<file path="src/rtl/mem_bus_pkg.sv">
// Shared encodings and default widths for the backing-memory arbiter.
package mem_bus_pkg;

    localparam int AW_DEF = 32;
    localparam int DW_DEF = 64;

    typedef enum logic [1:0] {
        IDLE = 2'd0,
        REQ  = 2'd1,
        RESP = 2'd2,
        ERR  = 2'd3
    } state_t;

    typedef enum logic {
        OWN_I = 1'b0,
        OWN_D = 1'b1
    } owner_t;

endpackage

</file>
<file path="src/rtl/mem_arbiter_rr_arb2.sv">
// Two-way picker for the fetch (i) and data (d) requesters.
// Round-robin by default; PRIO_D=1 makes d win every tie.
module rr_arb2 import mem_bus_pkg::*; #(
    parameter int PRIO_D = 0
) (
    input  logic req_i,
    input  logic req_d,
    input  logic last_grant,
    output logic grant_i,
    output logic grant_d
);

    // d wins when alone, when fixed-priority, or when i had the last turn
    always_comb begin
        grant_d = req_d && (!req_i || (PRIO_D != 0) || (last_grant == OWN_I));
        grant_i = req_i && !grant_d;
    end

endmodule

</file>
<file path="src/rtl/mem_arbiter.sv">
// Shares one memory port between the icache refill port and the dcache port.
// One transaction in flight; a response timeout returns an error to the owner
// and drains the late downstream response before the next grant.
module mem_arbiter import mem_bus_pkg::*; #(
    parameter int AW      = AW_DEF,
    parameter int DW      = DW_DEF,
    parameter int PRIO_D  = 0,
    parameter int TIMEOUT = 256
) (
    input  logic              clk,
    input  logic              rst,
    input  logic [AW-1:0]     i_addr,
    input  logic              i_avalid,
    output logic              i_aready,
    input  logic [DW-1:0]     i_wdata,
    input  logic [DW/8-1:0]   i_wstrb,
    output logic [DW-1:0]     i_rdata,
    output logic              i_bvalid,
    input  logic              i_bready,
    output logic              i_err,
    input  logic [AW-1:0]     d_addr,
    input  logic              d_avalid,
    output logic              d_aready,
    input  logic [DW-1:0]     d_wdata,
    input  logic [DW/8-1:0]   d_wstrb,
    output logic [DW-1:0]     d_rdata,
    output logic              d_bvalid,
    input  logic              d_bready,
    output logic              d_err,
    output logic [AW-1:0]     m_addr,
    output logic              m_avalid,
    input  logic              m_aready,
    output logic [DW-1:0]     m_wdata,
    output logic [DW/8-1:0]   m_wstrb,
    input  logic [DW-1:0]     m_rdata,
    input  logic              m_bvalid,
    output logic              m_bready,
    output logic              busy
);

    localparam int SW = DW / 8;
    // One spare bit: the timer may step one past TIMEOUT-1 when the request
    // handshake lands exactly on the last allowed cycle.
    localparam int TW = $clog2(TIMEOUT) + 1;

    state_t          state_reg, state_next;
    logic            owner_reg, owner_next;
    logic            last_grant_reg, last_grant_next;
    logic [TW-1:0]   timer_reg, timer_next;
    logic            drain_reg, drain_next;
    logic [AW-1:0]   addr_reg, addr_next;
    logic [DW-1:0]   wdata_reg, wdata_next;
    logic [SW-1:0]   wstrb_reg, wstrb_next;
    logic            grant_i, grant_d;
    logic            own_bready;
    logic            timed_out;

    rr_arb2 #(.PRIO_D(PRIO_D)) u_pick (
        .req_i      (i_avalid),
        .req_d      (d_avalid),
        .last_grant (last_grant_reg),
        .grant_i    (grant_i),
        .grant_d    (grant_d)
    );

    assign own_bready = (owner_reg == OWN_D) ? d_bready : i_bready;
    assign timed_out  = (timer_reg >= TW'(TIMEOUT - 1));
    assign m_addr     = addr_reg;
    assign m_wdata    = wdata_reg;
    assign m_wstrb    = wstrb_reg;
    assign busy       = (state_reg != IDLE) || drain_reg;

    // State, ownership, timer and latched request fields
    always_ff @(posedge clk or negedge rst) begin
        if (!rst) begin
            state_reg      <= IDLE;
            owner_reg      <= OWN_I;
            last_grant_reg <= OWN_D;
            timer_reg      <= '0;
            drain_reg      <= 1'b0;
            addr_reg       <= '0;
            wdata_reg      <= '0;
            wstrb_reg      <= '0;
        end else begin
            state_reg      <= state_next;
            owner_reg      <= owner_next;
            last_grant_reg <= last_grant_next;
            timer_reg      <= timer_next;
            drain_reg      <= drain_next;
            addr_reg       <= addr_next;
            wdata_reg      <= wdata_next;
            wstrb_reg      <= wstrb_next;
        end
    end

    // Next-state logic plus requester/downstream handshake outputs
    always_comb begin
        state_next      = state_reg;
        owner_next      = owner_reg;
        last_grant_next = last_grant_reg;
        timer_next      = timer_reg;
        drain_next      = drain_reg;
        addr_next       = addr_reg;
        wdata_next      = wdata_reg;
        wstrb_next      = wstrb_reg;
        i_aready        = 1'b0;
        d_aready        = 1'b0;
        i_bvalid        = 1'b0;
        d_bvalid        = 1'b0;
        i_err           = 1'b0;
        d_err           = 1'b0;
        i_rdata         = '0;
        d_rdata         = '0;
        m_avalid        = 1'b0;
        m_bready        = drain_reg;

        // A response orphaned by a timeout is swallowed here
        if (drain_reg && m_bvalid) begin
            drain_next = 1'b0;
        end

        case (state_reg)
            IDLE: begin
                if (!drain_reg && (grant_i || grant_d)) begin
                    // aready is combinational, so mask it while reset is held
                    i_aready        = grant_i & rst;
                    d_aready        = grant_d & rst;
                    owner_next      = grant_d ? OWN_D : OWN_I;
                    last_grant_next = grant_d ? OWN_D : OWN_I;
                    addr_next       = grant_d ? d_addr  : i_addr;
                    wdata_next      = grant_d ? d_wdata : i_wdata;
                    wstrb_next      = grant_d ? d_wstrb : i_wstrb;
                    timer_next      = '0;
                    state_next      = REQ;
                end
            end
            REQ: begin
                m_avalid   = 1'b1;
                timer_next = timer_reg + TW'(1);
                if (m_aready) begin
                    state_next = RESP;
                end else if (timed_out) begin
                    state_next = ERR;
                end
            end
            RESP: begin
                m_bready   = own_bready;
                timer_next = timer_reg + TW'(1);
                if (owner_reg == OWN_D) begin
                    d_bvalid = m_bvalid;
                    d_rdata  = m_bvalid ? m_rdata : '0;
                end else begin
                    i_bvalid = m_bvalid;
                    i_rdata  = m_bvalid ? m_rdata : '0;
                end
                if (m_bvalid && own_bready) begin
                    state_next = IDLE;
                end else if (timed_out) begin
                    state_next = ERR;
                    drain_next = 1'b1;
                end
            end
            ERR: begin
                if (owner_reg == OWN_D) begin
                    d_bvalid = 1'b1;
                    d_err    = 1'b1;
                end else begin
                    i_bvalid = 1'b1;
                    i_err    = 1'b1;
                end
                if (own_bready) begin
                    state_next = IDLE;
                end
            end
        endcase
    end

endmodule

</file>
<file path="config.mk">
export PLATFORM = asap7
export DESIGN_NAME = mem_arbiter
export DESIGN_NICKNAME = d
export VERILOG_FILES = /design/src/rtl/mem_bus_pkg.sv /design/src/rtl/mem_arbiter_rr_arb2.sv /design/src/rtl/mem_arbiter.sv
export SDC_FILE = /design/constraint.sdc
export NUM_CORES = 1
export LEC_CHECK = 0
export ABC_AREA = 1
export BUFFER_PORTS_ARGS = -buffer_cell BUFx2_ASAP7_75t_R
export CAP_MARGIN = 20
export CORE_UTILIZATION = 41
export CORNER = BC
export CTS_CLUSTER_DIAMETER = 40
export DETAILED_ROUTE_END_ITERATION = 6
export PLACE_DENSITY = 0.79
export SYNTH_ARGS = -nofsm -noshare
export SYNTH_HDL_FRONTEND = slang
export SYNTH_SLANG_ARGS = --single-unit
</file>
<file path="constraint.sdc">
# times in ps, capacitances in fF
create_clock -name clk -period 210 [get_ports clk]
set_input_delay 63 -clock clk [delete_from_list [all_inputs] [get_ports clk]]
set_output_delay 63 -clock clk [all_outputs]
set_load 2 [all_outputs]
</file>
=== After elaboration in Yosys (flattened, before gate mapping) ===
Index checks and enable logic that the tools add are counted.

* Add/subtract/negate cells: 1
* Magnitude comparators: 1
* Eq/ne operators: 5
* Mux-type cells: 36
* Bitwise gates (word level): 3
* Reduce and logical (&&, ||, !) cells: 18

{| class="wikitable"
|+ Operator list
! kind !! number
|-
| $mux 64 || 6
|-
| $mux 32 || 1
|-
| $mux 1 || 18
|-
| $pmux 9 s2 || 1
|-
| $mux 2 || 5
|-
| $add 9x1->9 const B || 1
|-
| $ge 9x8->1 const B || 1
|-
| $mux 9 || 1
|-
| $mux 8 || 1
|-
| $pmux 2 s4 || 1
|-
| $reduce_and 2->1 || 3
|-
| $logic_and 1x1->1 || 5
|-
| $eq 2x2->1 const B || 2
|-
| $ne 2x2->1 const B || 2
|-
| $pmux 1 s2 || 2
|-
| $reduce_bool 2->1 || 2
|-
| $logic_not 1->1 || 3
|-
| $logic_or 1x1->1 || 3
|-
| $and 1x1->1 || 2
|-
| $eq 2x1->1 const B || 1
|-
| $logic_not 2->1 || 1
|-
| $reduce_or 2->1 || 1
|-
| $not 1->1 || 1
|}

* Register bits: 118
* Output and inout bits: 241
* Logic and storage cells: 72

=== Logic depth before layout (Yosys ltp) ===
Gate-level depths: netlist (run 1).

* Word-level depth: 9
* Gate-level depth with buffers: 8
* Mapped depth without buffers: 7

=== Hierarchy ===
A second synthesis (run 1) with hierarchy kept.

* Cells, all modules: 1,019
* Area, all modules: 115.211 µm²

{| class="wikitable"
|+ By module, submodules not included
! module !! times used !! cells each !! area each (µm²)
|-
| mem_arbiter || 1 || 1,014 || 114.818
|-
| rr_arb2 || 1 || 5 || 0.394
|}

=== Worst setup path after synthesis (run 1) ===
OpenSTA, ideal clock, no wires.

* Kind: register to output
* Start: reg state_reg[1]
* End: out i_rdata[13]
* Data arrival time: 168.5 ps
* Required time: 147.0 ps
* Slack: -21.5 ps
* Cell stages (with the launch flop): 6
* Buffers on the path: 2
* Path through: DFFASRHQNx1 -> INVx1 -> AND4x1 -> BUFx2 -> BUFx2 -> AND2x2

* Longest elaborated chain between the ends: 2

{| class="wikitable"
|+ RTL lines
! item !! line !! RTL
|-
| start, declared || mem_arbiter.sv:46 || <nowiki>state_t state_reg, state_next;</nowiki>
|-
| start signal, assigned || mem_arbiter.sv:85 || <nowiki>state_reg <= state_next;</nowiki>
|-
| $eq 2x2->1 || mem_arbiter.sv:122 || <nowiki>case (state_reg)</nowiki>
|-
| $mux 64 || mem_arbiter.sv:122 ||
|-
| end, declared || mem_arbiter.sv:17 || <nowiki>output logic [DW-1:0] i_rdata,</nowiki>
|}

Every way passes these cells.

=== Worst setup path in the final report (run 1) ===
* Start: reg owner_reg
* End: out d_rdata[51]

* Longest elaborated chain between the ends: 2

{| class="wikitable"
|+ RTL lines
! item !! line !! RTL
|-
| start, declared || mem_arbiter.sv:47 || <nowiki>logic owner_reg, owner_next;</nowiki>
|-
| start signal, assigned || mem_arbiter.sv:86 || <nowiki>owner_reg <= owner_next;</nowiki>
|-
| $mux 64 || mem_arbiter.sv:149 || <nowiki>if (owner_reg == OWN_D) begin</nowiki>
|-
| $mux 64 || mem_arbiter.sv:122 ||
|-
| end, declared || mem_arbiter.sv:26 || <nowiki>output logic [DW-1:0] d_rdata,</nowiki>
|}

Every way passes these cells.

==> impl_results.md, run 1 <==
- Largest net degree at the start of global routing: around 110
- Clock transition at path regs: 13 ps
- Synth cell types: 24
- DIE AREA: 331.6 um2
- # setup viols final: roughly 140
- Via count: roughly 10,000
- Status: complete, but fails checks
- Setup TNS: -9156 ps
- Worst Path Required: 147 ps
- Layout area overhead: 59.18%
- CP endpoint: d_rdata[51]
- Antenna Nets Post-Route: 0
- Final Cycle Share: 135.6%
- Critical path's slowest cell: DFFASRHQNx1
- Leak: 108.6 nW
- Cts bufs inserted: 17
- First-pass GRT wire length: 5131 um
- # H-tree levels: 4
- Final hold violations: 0
- Drt via density: 6.520
- R2R Path End: m_wdata[8]
- Worst-Skew Late Latency: 61 ps
- Syn. warnings: 1
- Chip width: 18.21 um
- Worst Max-Slew Pin Slew: between 200 and 250 ps
- Critical path type: flop to output pin
- Sequential share of power: 26.7%
- Final Skew: approximately 3.6 ps
- Final wirelength: 3804 um
- Final Worst Setup Slack: -74.68 ps
- Mean Syn Cell Area: 0.1327 um2
- Routed length per instance: approximately 2.4 um
- Flop-to-flop setup slack: -0.9 ps
- Initial Utilization: 41.89%
- Sw Pwr: 2.098 mW
- Worst IR drop on VDD: about 13 mV
- Vias in the first global route: ~9,700
- Clk buf depth: 2
- Hold WS: 7.970 ps
- Max-slew violation total from the final report: 0
- RSZ-0062 raised after global routing: yes
- PortBufs: 520
- Most common cell after layout, fill and taps aside: BUFx2
- Cells on worst reg2reg path: 9
- Crit path launch: owner_reg
- RD Place Congestion: between 0.6 and 0.7
- Mapped Cells: 812
- Overflow after GRT: 0
- Core Area: around 260 um2
- Router iterations before antenna repair: 3
- Clk sink count: 118
- Max cap viols: 0
- DRC: 0
- Non-filler cells, final: ~1,600
- Die height: 18.21 um
- DRT iter0 DRCs: between 200 and 250
- Share of cells above drive strength 1: 69.79%
- CTS tree: built
- Worst hold path type: primary input to asynchronous set/reset pin
- DP Cell Count: 1,540
- R2R Path Start: state_reg[0]
- Worst slew margin: ~28%
- CP cell instances: INVx1 > AND4x2 > BUFx6f > AND2x2 > BUFx3
- Violations in the final reports: setup timing
- Sequential share of the synthesized area: roughly two fifths
- Combinational share of power: 57.3%
- Startpoint types: flop
- Io pins: 521
- Critical Path AT: between 200 and 250 ps
- Clock power share: roughly 16%
- Root Buffer Master: BUFx4
- Sw Ratio: ~36%
- Power Density: 34,440 nW/um2
- Final Critical Period: 284.7 ps
- Max FFs per register: 64
- Fmax: 3513 MHz
- CP endpoint kind: output pin
- Antenna cells: 0
- Global Route Usage Sum: 12.38%
- Row cnt: 59
- Layout Nets: 1,751
- Mapped Area: 107.7 um2
- Internal power: 3.809 mW
- CP max stage delay: 50 ps
- CP Max Fanout: 22
- DP HPWL: about 2900 um
- Pre-CTS setup slack: -21.10 ps
- Commonest non-fill, non-tap cells in the layout: BUFx2, DFFASRHQNx1, TIEHIx1
- Total power: 5.906 mW
- Seq cells post-synth: 118
-- cells in the mapped netlist --
cell           n  share of area [%]
AND5x1         1               0.11
AOI21x1        5               0.54
BUFx2         39                2.6
OAI21x1        9               0.97
NOR2x1        14                1.1
AOI22x1        1               0.14
BUFx6f         2               0.27
DFFASRHQNx1  118                 42
INVx1        118                4.8
AND4x1         2               0.19
NAND2x2        2               0.27
AND2x2       132                 11
TIEHIx1        1              0.041
AO22x2        60                8.1
BUFx3         19                1.5
NAND2x1       12               0.97
AND3x1         4               0.32
NAND3x1        3               0.45
AO22x1        44                5.4
AO21x1         7               0.57
NOR2x2         3               0.41
OR2x2        104                8.4
OA21x2       109                 10
INVx2          3               0.16
-- worst max-delay path, delay by kind of cell, from the launching register on --
kind / cells / cell delay, ps
buffers and inverters: 3 / 48
flip-flops: 1 / 50
AND/OR/NAND/NOR: 2 / 54
-- worst min-delay path by stage --
stage / end / startpoint / cells past startpoint
2_1_floorplan: last_grant_reg / rst / 0
6_report: m_wstrb[5] / rst / 2
3_3_place_gp: timer_reg[7] / timer_reg[7] / 1
4_1_cts: m_wstrb[5] / rst / 2
3_5_place_dp: timer_reg[7] / timer_reg[7] / 1
5_1_grt: m_wstrb[5] / rst / 2
-- area by class of cell --
| type | instances | area [um2] |
|---|---|---|
| Fill cell | 1305 | 85.70 |
| Multi-Input combinational cell | 512 | 55.84 |
| Timing Repair Buffer | 583 | 51.60 |
| Sequential cell | 118 | 44.73 |
| Inverter | 121 | 5.409 |
| Tie cell | 118 | 5.161 |
| Clock buffer | 19 | 3.776 |
| Tap cell | 118 | 3.441 |
| Clock inverter | 12 | 1.545 |
-- per-stage QoR --
stage | utilization [%] | cell area (um2)
final | 66.68 | 171.5
after global routing | 66.68 | 171.5
after detailed placement | 59.89 | 154.0
after floorplan | - | 114.1
after CTS | 62.21 | 160.0
after global placement | 59.89 | 154.0
-- layer usage --
metal  up-vias  wire length (um)  track usage, %
M7           -                 0               0
M6           0                 0               0
M5           0               355           7.379
M4         284               635           8.275
M3         989              1688           22.74
M2        5347              1123           23.46
M1        3818                 -               -
-- timing repair --
item,4_1_cts,5_1_grt
setup buffers,0,20
gates cloned,0,11
resized for setup,28,277
hold endpoints to repair,2,0
hold buffers,1,0
setup endpoints to repair,137,140
pin swaps,3,13
-- cell families after synthesis --
logic type / count (synthesis) / synth area share (%)
buffers and inverters: 181 / 9.405
other: 1 / 0.04060
flip-flops: 118 / 41.52
AND/OR/NAND/NOR: 277 / 23.02
AO/OA/AOI/OAI: 235 / 26.02
-- power groups by stage --
stage          sequential [mW]  clock, mW  combinational (mW)
6_report                  1.58      0.946                3.38
3_5_place_dp              1.59          0                3.05
4_1_cts                   1.58      0.954                3.08
5_1_grt                   1.59      0.983                3.52
2_1_floorplan             1.58          0                2.17
3_3_place_gp              1.59          0                3.03
(Power assumes the default switching activity.)
==> run 2: changes to the inputs <==
--- a/config.mk
+++ b/config.mk
@@ -5,14 +5,14 @@
 export SDC_FILE = /design/constraint.sdc
 export NUM_CORES = 1
 export LEC_CHECK = 0
-export ABC_AREA = 1
 export BUFFER_PORTS_ARGS = -buffer_cell BUFx2_ASAP7_75t_R
 export CAP_MARGIN = 20
-export CORE_UTILIZATION = 41
+export CORE_UTILIZATION = 42
 export CORNER = BC
 export CTS_CLUSTER_DIAMETER = 40
 export DETAILED_ROUTE_END_ITERATION = 6
 export PLACE_DENSITY = 0.79
+export SKIP_LAST_GASP = 1
 export SYNTH_ARGS = -nofsm -noshare
 export SYNTH_HDL_FRONTEND = slang
 export SYNTH_SLANG_ARGS = --single-unit
==> run 2 against run 1 <==
Net effect: the run still ends with setup timing unresolved; final cell count increased by 7.2%; setup slack got worse by 5.2 ps; largest cell class unchanged; count of clock-buffer cells in the layout fell by 1.
==> impl_results.md, run 2 <==
- Critical path type: flop to output pin
- Worst hold path type: primary input to asynchronous set/reset pin
- Fmax: 3450 MHz
- Seq cells post-synth: 118
- RSZ-0062 raised after global routing: yes
- DRC: 0
- Worst Max-Slew Pin Slew: 158.2 ps
- Worst Path Required: 147 ps
- Drt via density: around 6.9
- Die height: around 19 um
- Startpoint types: flop
- Top_reg_cell synth: DFFASRHQNx1
- Sequential share of the synthesized area: 38.85%
- Mean Syn Cell Area: 0.1246 um2
- CP Max Fanout: 4
- Most common cell after layout, fill and taps aside: BUFx2
- CP endpoint kind: output pin
- Final hold violations: 0
- Flop-to-flop setup slack: -11 ps
- First-pass GRT wire length: 6026 um
- Fillcell total: about 1,300
- R2R Path Start: state_reg[1]
- Routed wl M3: 2028 um
- Post-synth top area cell: DFFASRHQNx1
- Initial Utilization: between 40% and 50%
- Io pins: 521
- Share of the synthesized area in the top cell type: 38.85%
- Antenna cells: 0
- Dpl cell area: 161.2 um2
- Synth area leaders: DFFASRHQNx1, OA211x2, AND2x2
- Commonest non-fill, non-tap cells in the layout: BUFx2, DFFASRHQNx1, TIEHIx1
- Wire length on M2: 1257 um
- Clk sink count: 118
- Syn. warnings: 1
- R2R Path End: m_addr[12]
- Mapped Area: 115.2 um2
- Layout area overhead: 59.18%
- DR WL M4: 633 um
- RD Place Congestion: 0.6181
- Status: complete, but fails checks
- Max FFs per register: 64
- Mapped Cells: 924
- Final Cycle Share: 138.0%
- Cts bufs inserted: 17
- Worst-Skew Late Latency: about 64 ps
- Clock transition at path regs: ~12 ps
- Vias in the first global route: 10,810
- Violations in the final reports: setup timing
- Cells on worst reg2reg path: 8
- Pre-CTS setup slack: -25.82 ps
- Crit path launch: state_reg[1]
- Top cells by count, synth: AND2x2, DFFASRHQNx1, INVx1
- Row cnt: 61
- Global Route Usage Sum: 14.04%
- Root Buffer Master: BUFx4
- Router iterations before antenna repair: 4
- CTS tree: built
- Non-Filler Cell Area, Final: 183.3 um2
- Antenna Nets Post-Route: 0
- Core Area: 272.2 um2
- Clk buf depth: 2
- PortBufs: 520
- Routed length per instance: 2.536 um
- Worst IR drop on VDD: 14.01 mV
- Via count: 11,830
- Post-synth ARST share: 100.0%
- Leak: 119.4 nW
- Total power: 6.673 mW
- DRT iter0 DRCs: ~410
- # setup viols final: 230
- Share of cells above drive strength 1: 62.92%
- Overflow after GRT: 0
- Chip width: 18.56 um
- Final Critical Period: just under 300 ps
- Final wirelength: 4352 um
- Largest net degree at the start of global routing: 69
- Worst slew margin: between 50% and 60%
- Max cap viols: 0
- Hold Buf Count CTS: 0
- Final Skew: between 5 and 6 ps
- DP HPWL: 3140 um
- Synth cell types: 26
- DIE AREA: about 340 um2
- # H-tree levels: 4
- Final Worst Setup Slack: -79.84 ps
- Layout Nets: 1,861
- Cell with the most instances after synthesis: AND2x2
- Power Density: 36,400 nW/um2
- Max-slew violation total from the final report: 0
- Critical Path AT: ~230 ps
[run 2: cell count changes in the layout (fill, tap and decap cells not counted), moves of 44 or more]
cell | previous run | this run
AO22x1 | 44 | 0
OA211x2 | 0 | 111
NAND2x1 | 10 | 108
BUFx3 | 97 | 43
AO21x1 | 7 | 105
OR2x2 | 104 | 5
AO22x2 | 60 | 0
[run 2: area by class of cell]
cell class | instances | area (um2) | share of cell area, %
sequential | 118 | 44.73 | 24.40
clock buffer | 18 | 3.601 | 1.965
multi-input combinational | 606 | 63.32 | 34.54
tie | 118 | 5.161 | 2.816
clock inverter | 14 | 2.027 | 1.106
tap | 122 | 3.558 | 1.941
timing repair buffer | 608 | 55.89 | 30.49
inverter | 112 | 5.016 | 2.736
[run 2: kinds of logic (layout without fill, tap and decap cells)]
group                     after synthesis  count (layout)  synth area share, %
xor gates and xnor gates                1               1               0.1393
buffers and inverters                 199             752                10.00
other                                   1             118              0.03798
and+or+nand+nor                       262             262                20.16
AOI/OAI and AO/OA                     343             343                30.82
DFF                                   118             118                38.85
[run 2: timing repair]
item / 4_1_cts / 5_1_grt
pin swaps: 22 / 23
endpoints found under the setup margin: 137 / 232
endpoints found under the hold margin: 0 / 0
setup buffers: 11 / 12
gates resized for setup: 257 / 109
gates cloned: 11 / 4
[run 2: power breakdown]
group	switching, mW	internal, mW
combinational	1.81	2.10
sequential	0.323	1.49
clock	0.423	0.531
total	2.56	4.12
[run 2: layer usage]
layer,share of wire (%),track usage (%),vias to the layer above
M3,47,28.36,1151
M6,0,0.01803,2
M5,9.9,7.912,8
M4,15,7.399,351
M1,-,-,4260
M7,0.069,0.1152,-
M2,29,25.67,6056
[run 2: worst max-delay path by stage]
stage / end / slack, ps / cells past startpoint
6_report: d_rdata[24] / -80 / 7
5_1_grt: i_rdata[22] / -85 / 6
4_1_cts: d_rdata[25] / -71 / 7
3_5_place_dp: d_rdata[29] / -26 / 5
3_3_place_gp: i_rdata[27] / -24 / 5
2_1_floorplan: i_aready / -0.4 / 5
[run 2: critical path, cell delays in order (launching register included)]
cell and delay (ps):
DFFASRHQNx1 46, INVx2 12, AND4x2 31, BUFx6f 16, BUFx6f 14, BUFx6f 14
AND2x4 15, BUFx6f 12
[run 2: per-stage QoR]
step                instances  util [%]  TNS (ps)  hold WS (ps)
detailed placement       1648     59.23     -2736         44.38
floorplan                1041         -    -32.05         37.21
global placement         1648     59.23     -2544         43.91
global route             1716     67.35    -11927         14.61
finish                   1716     67.35    -10569         15.35
CTS                      1702     65.27     -9137         16.50
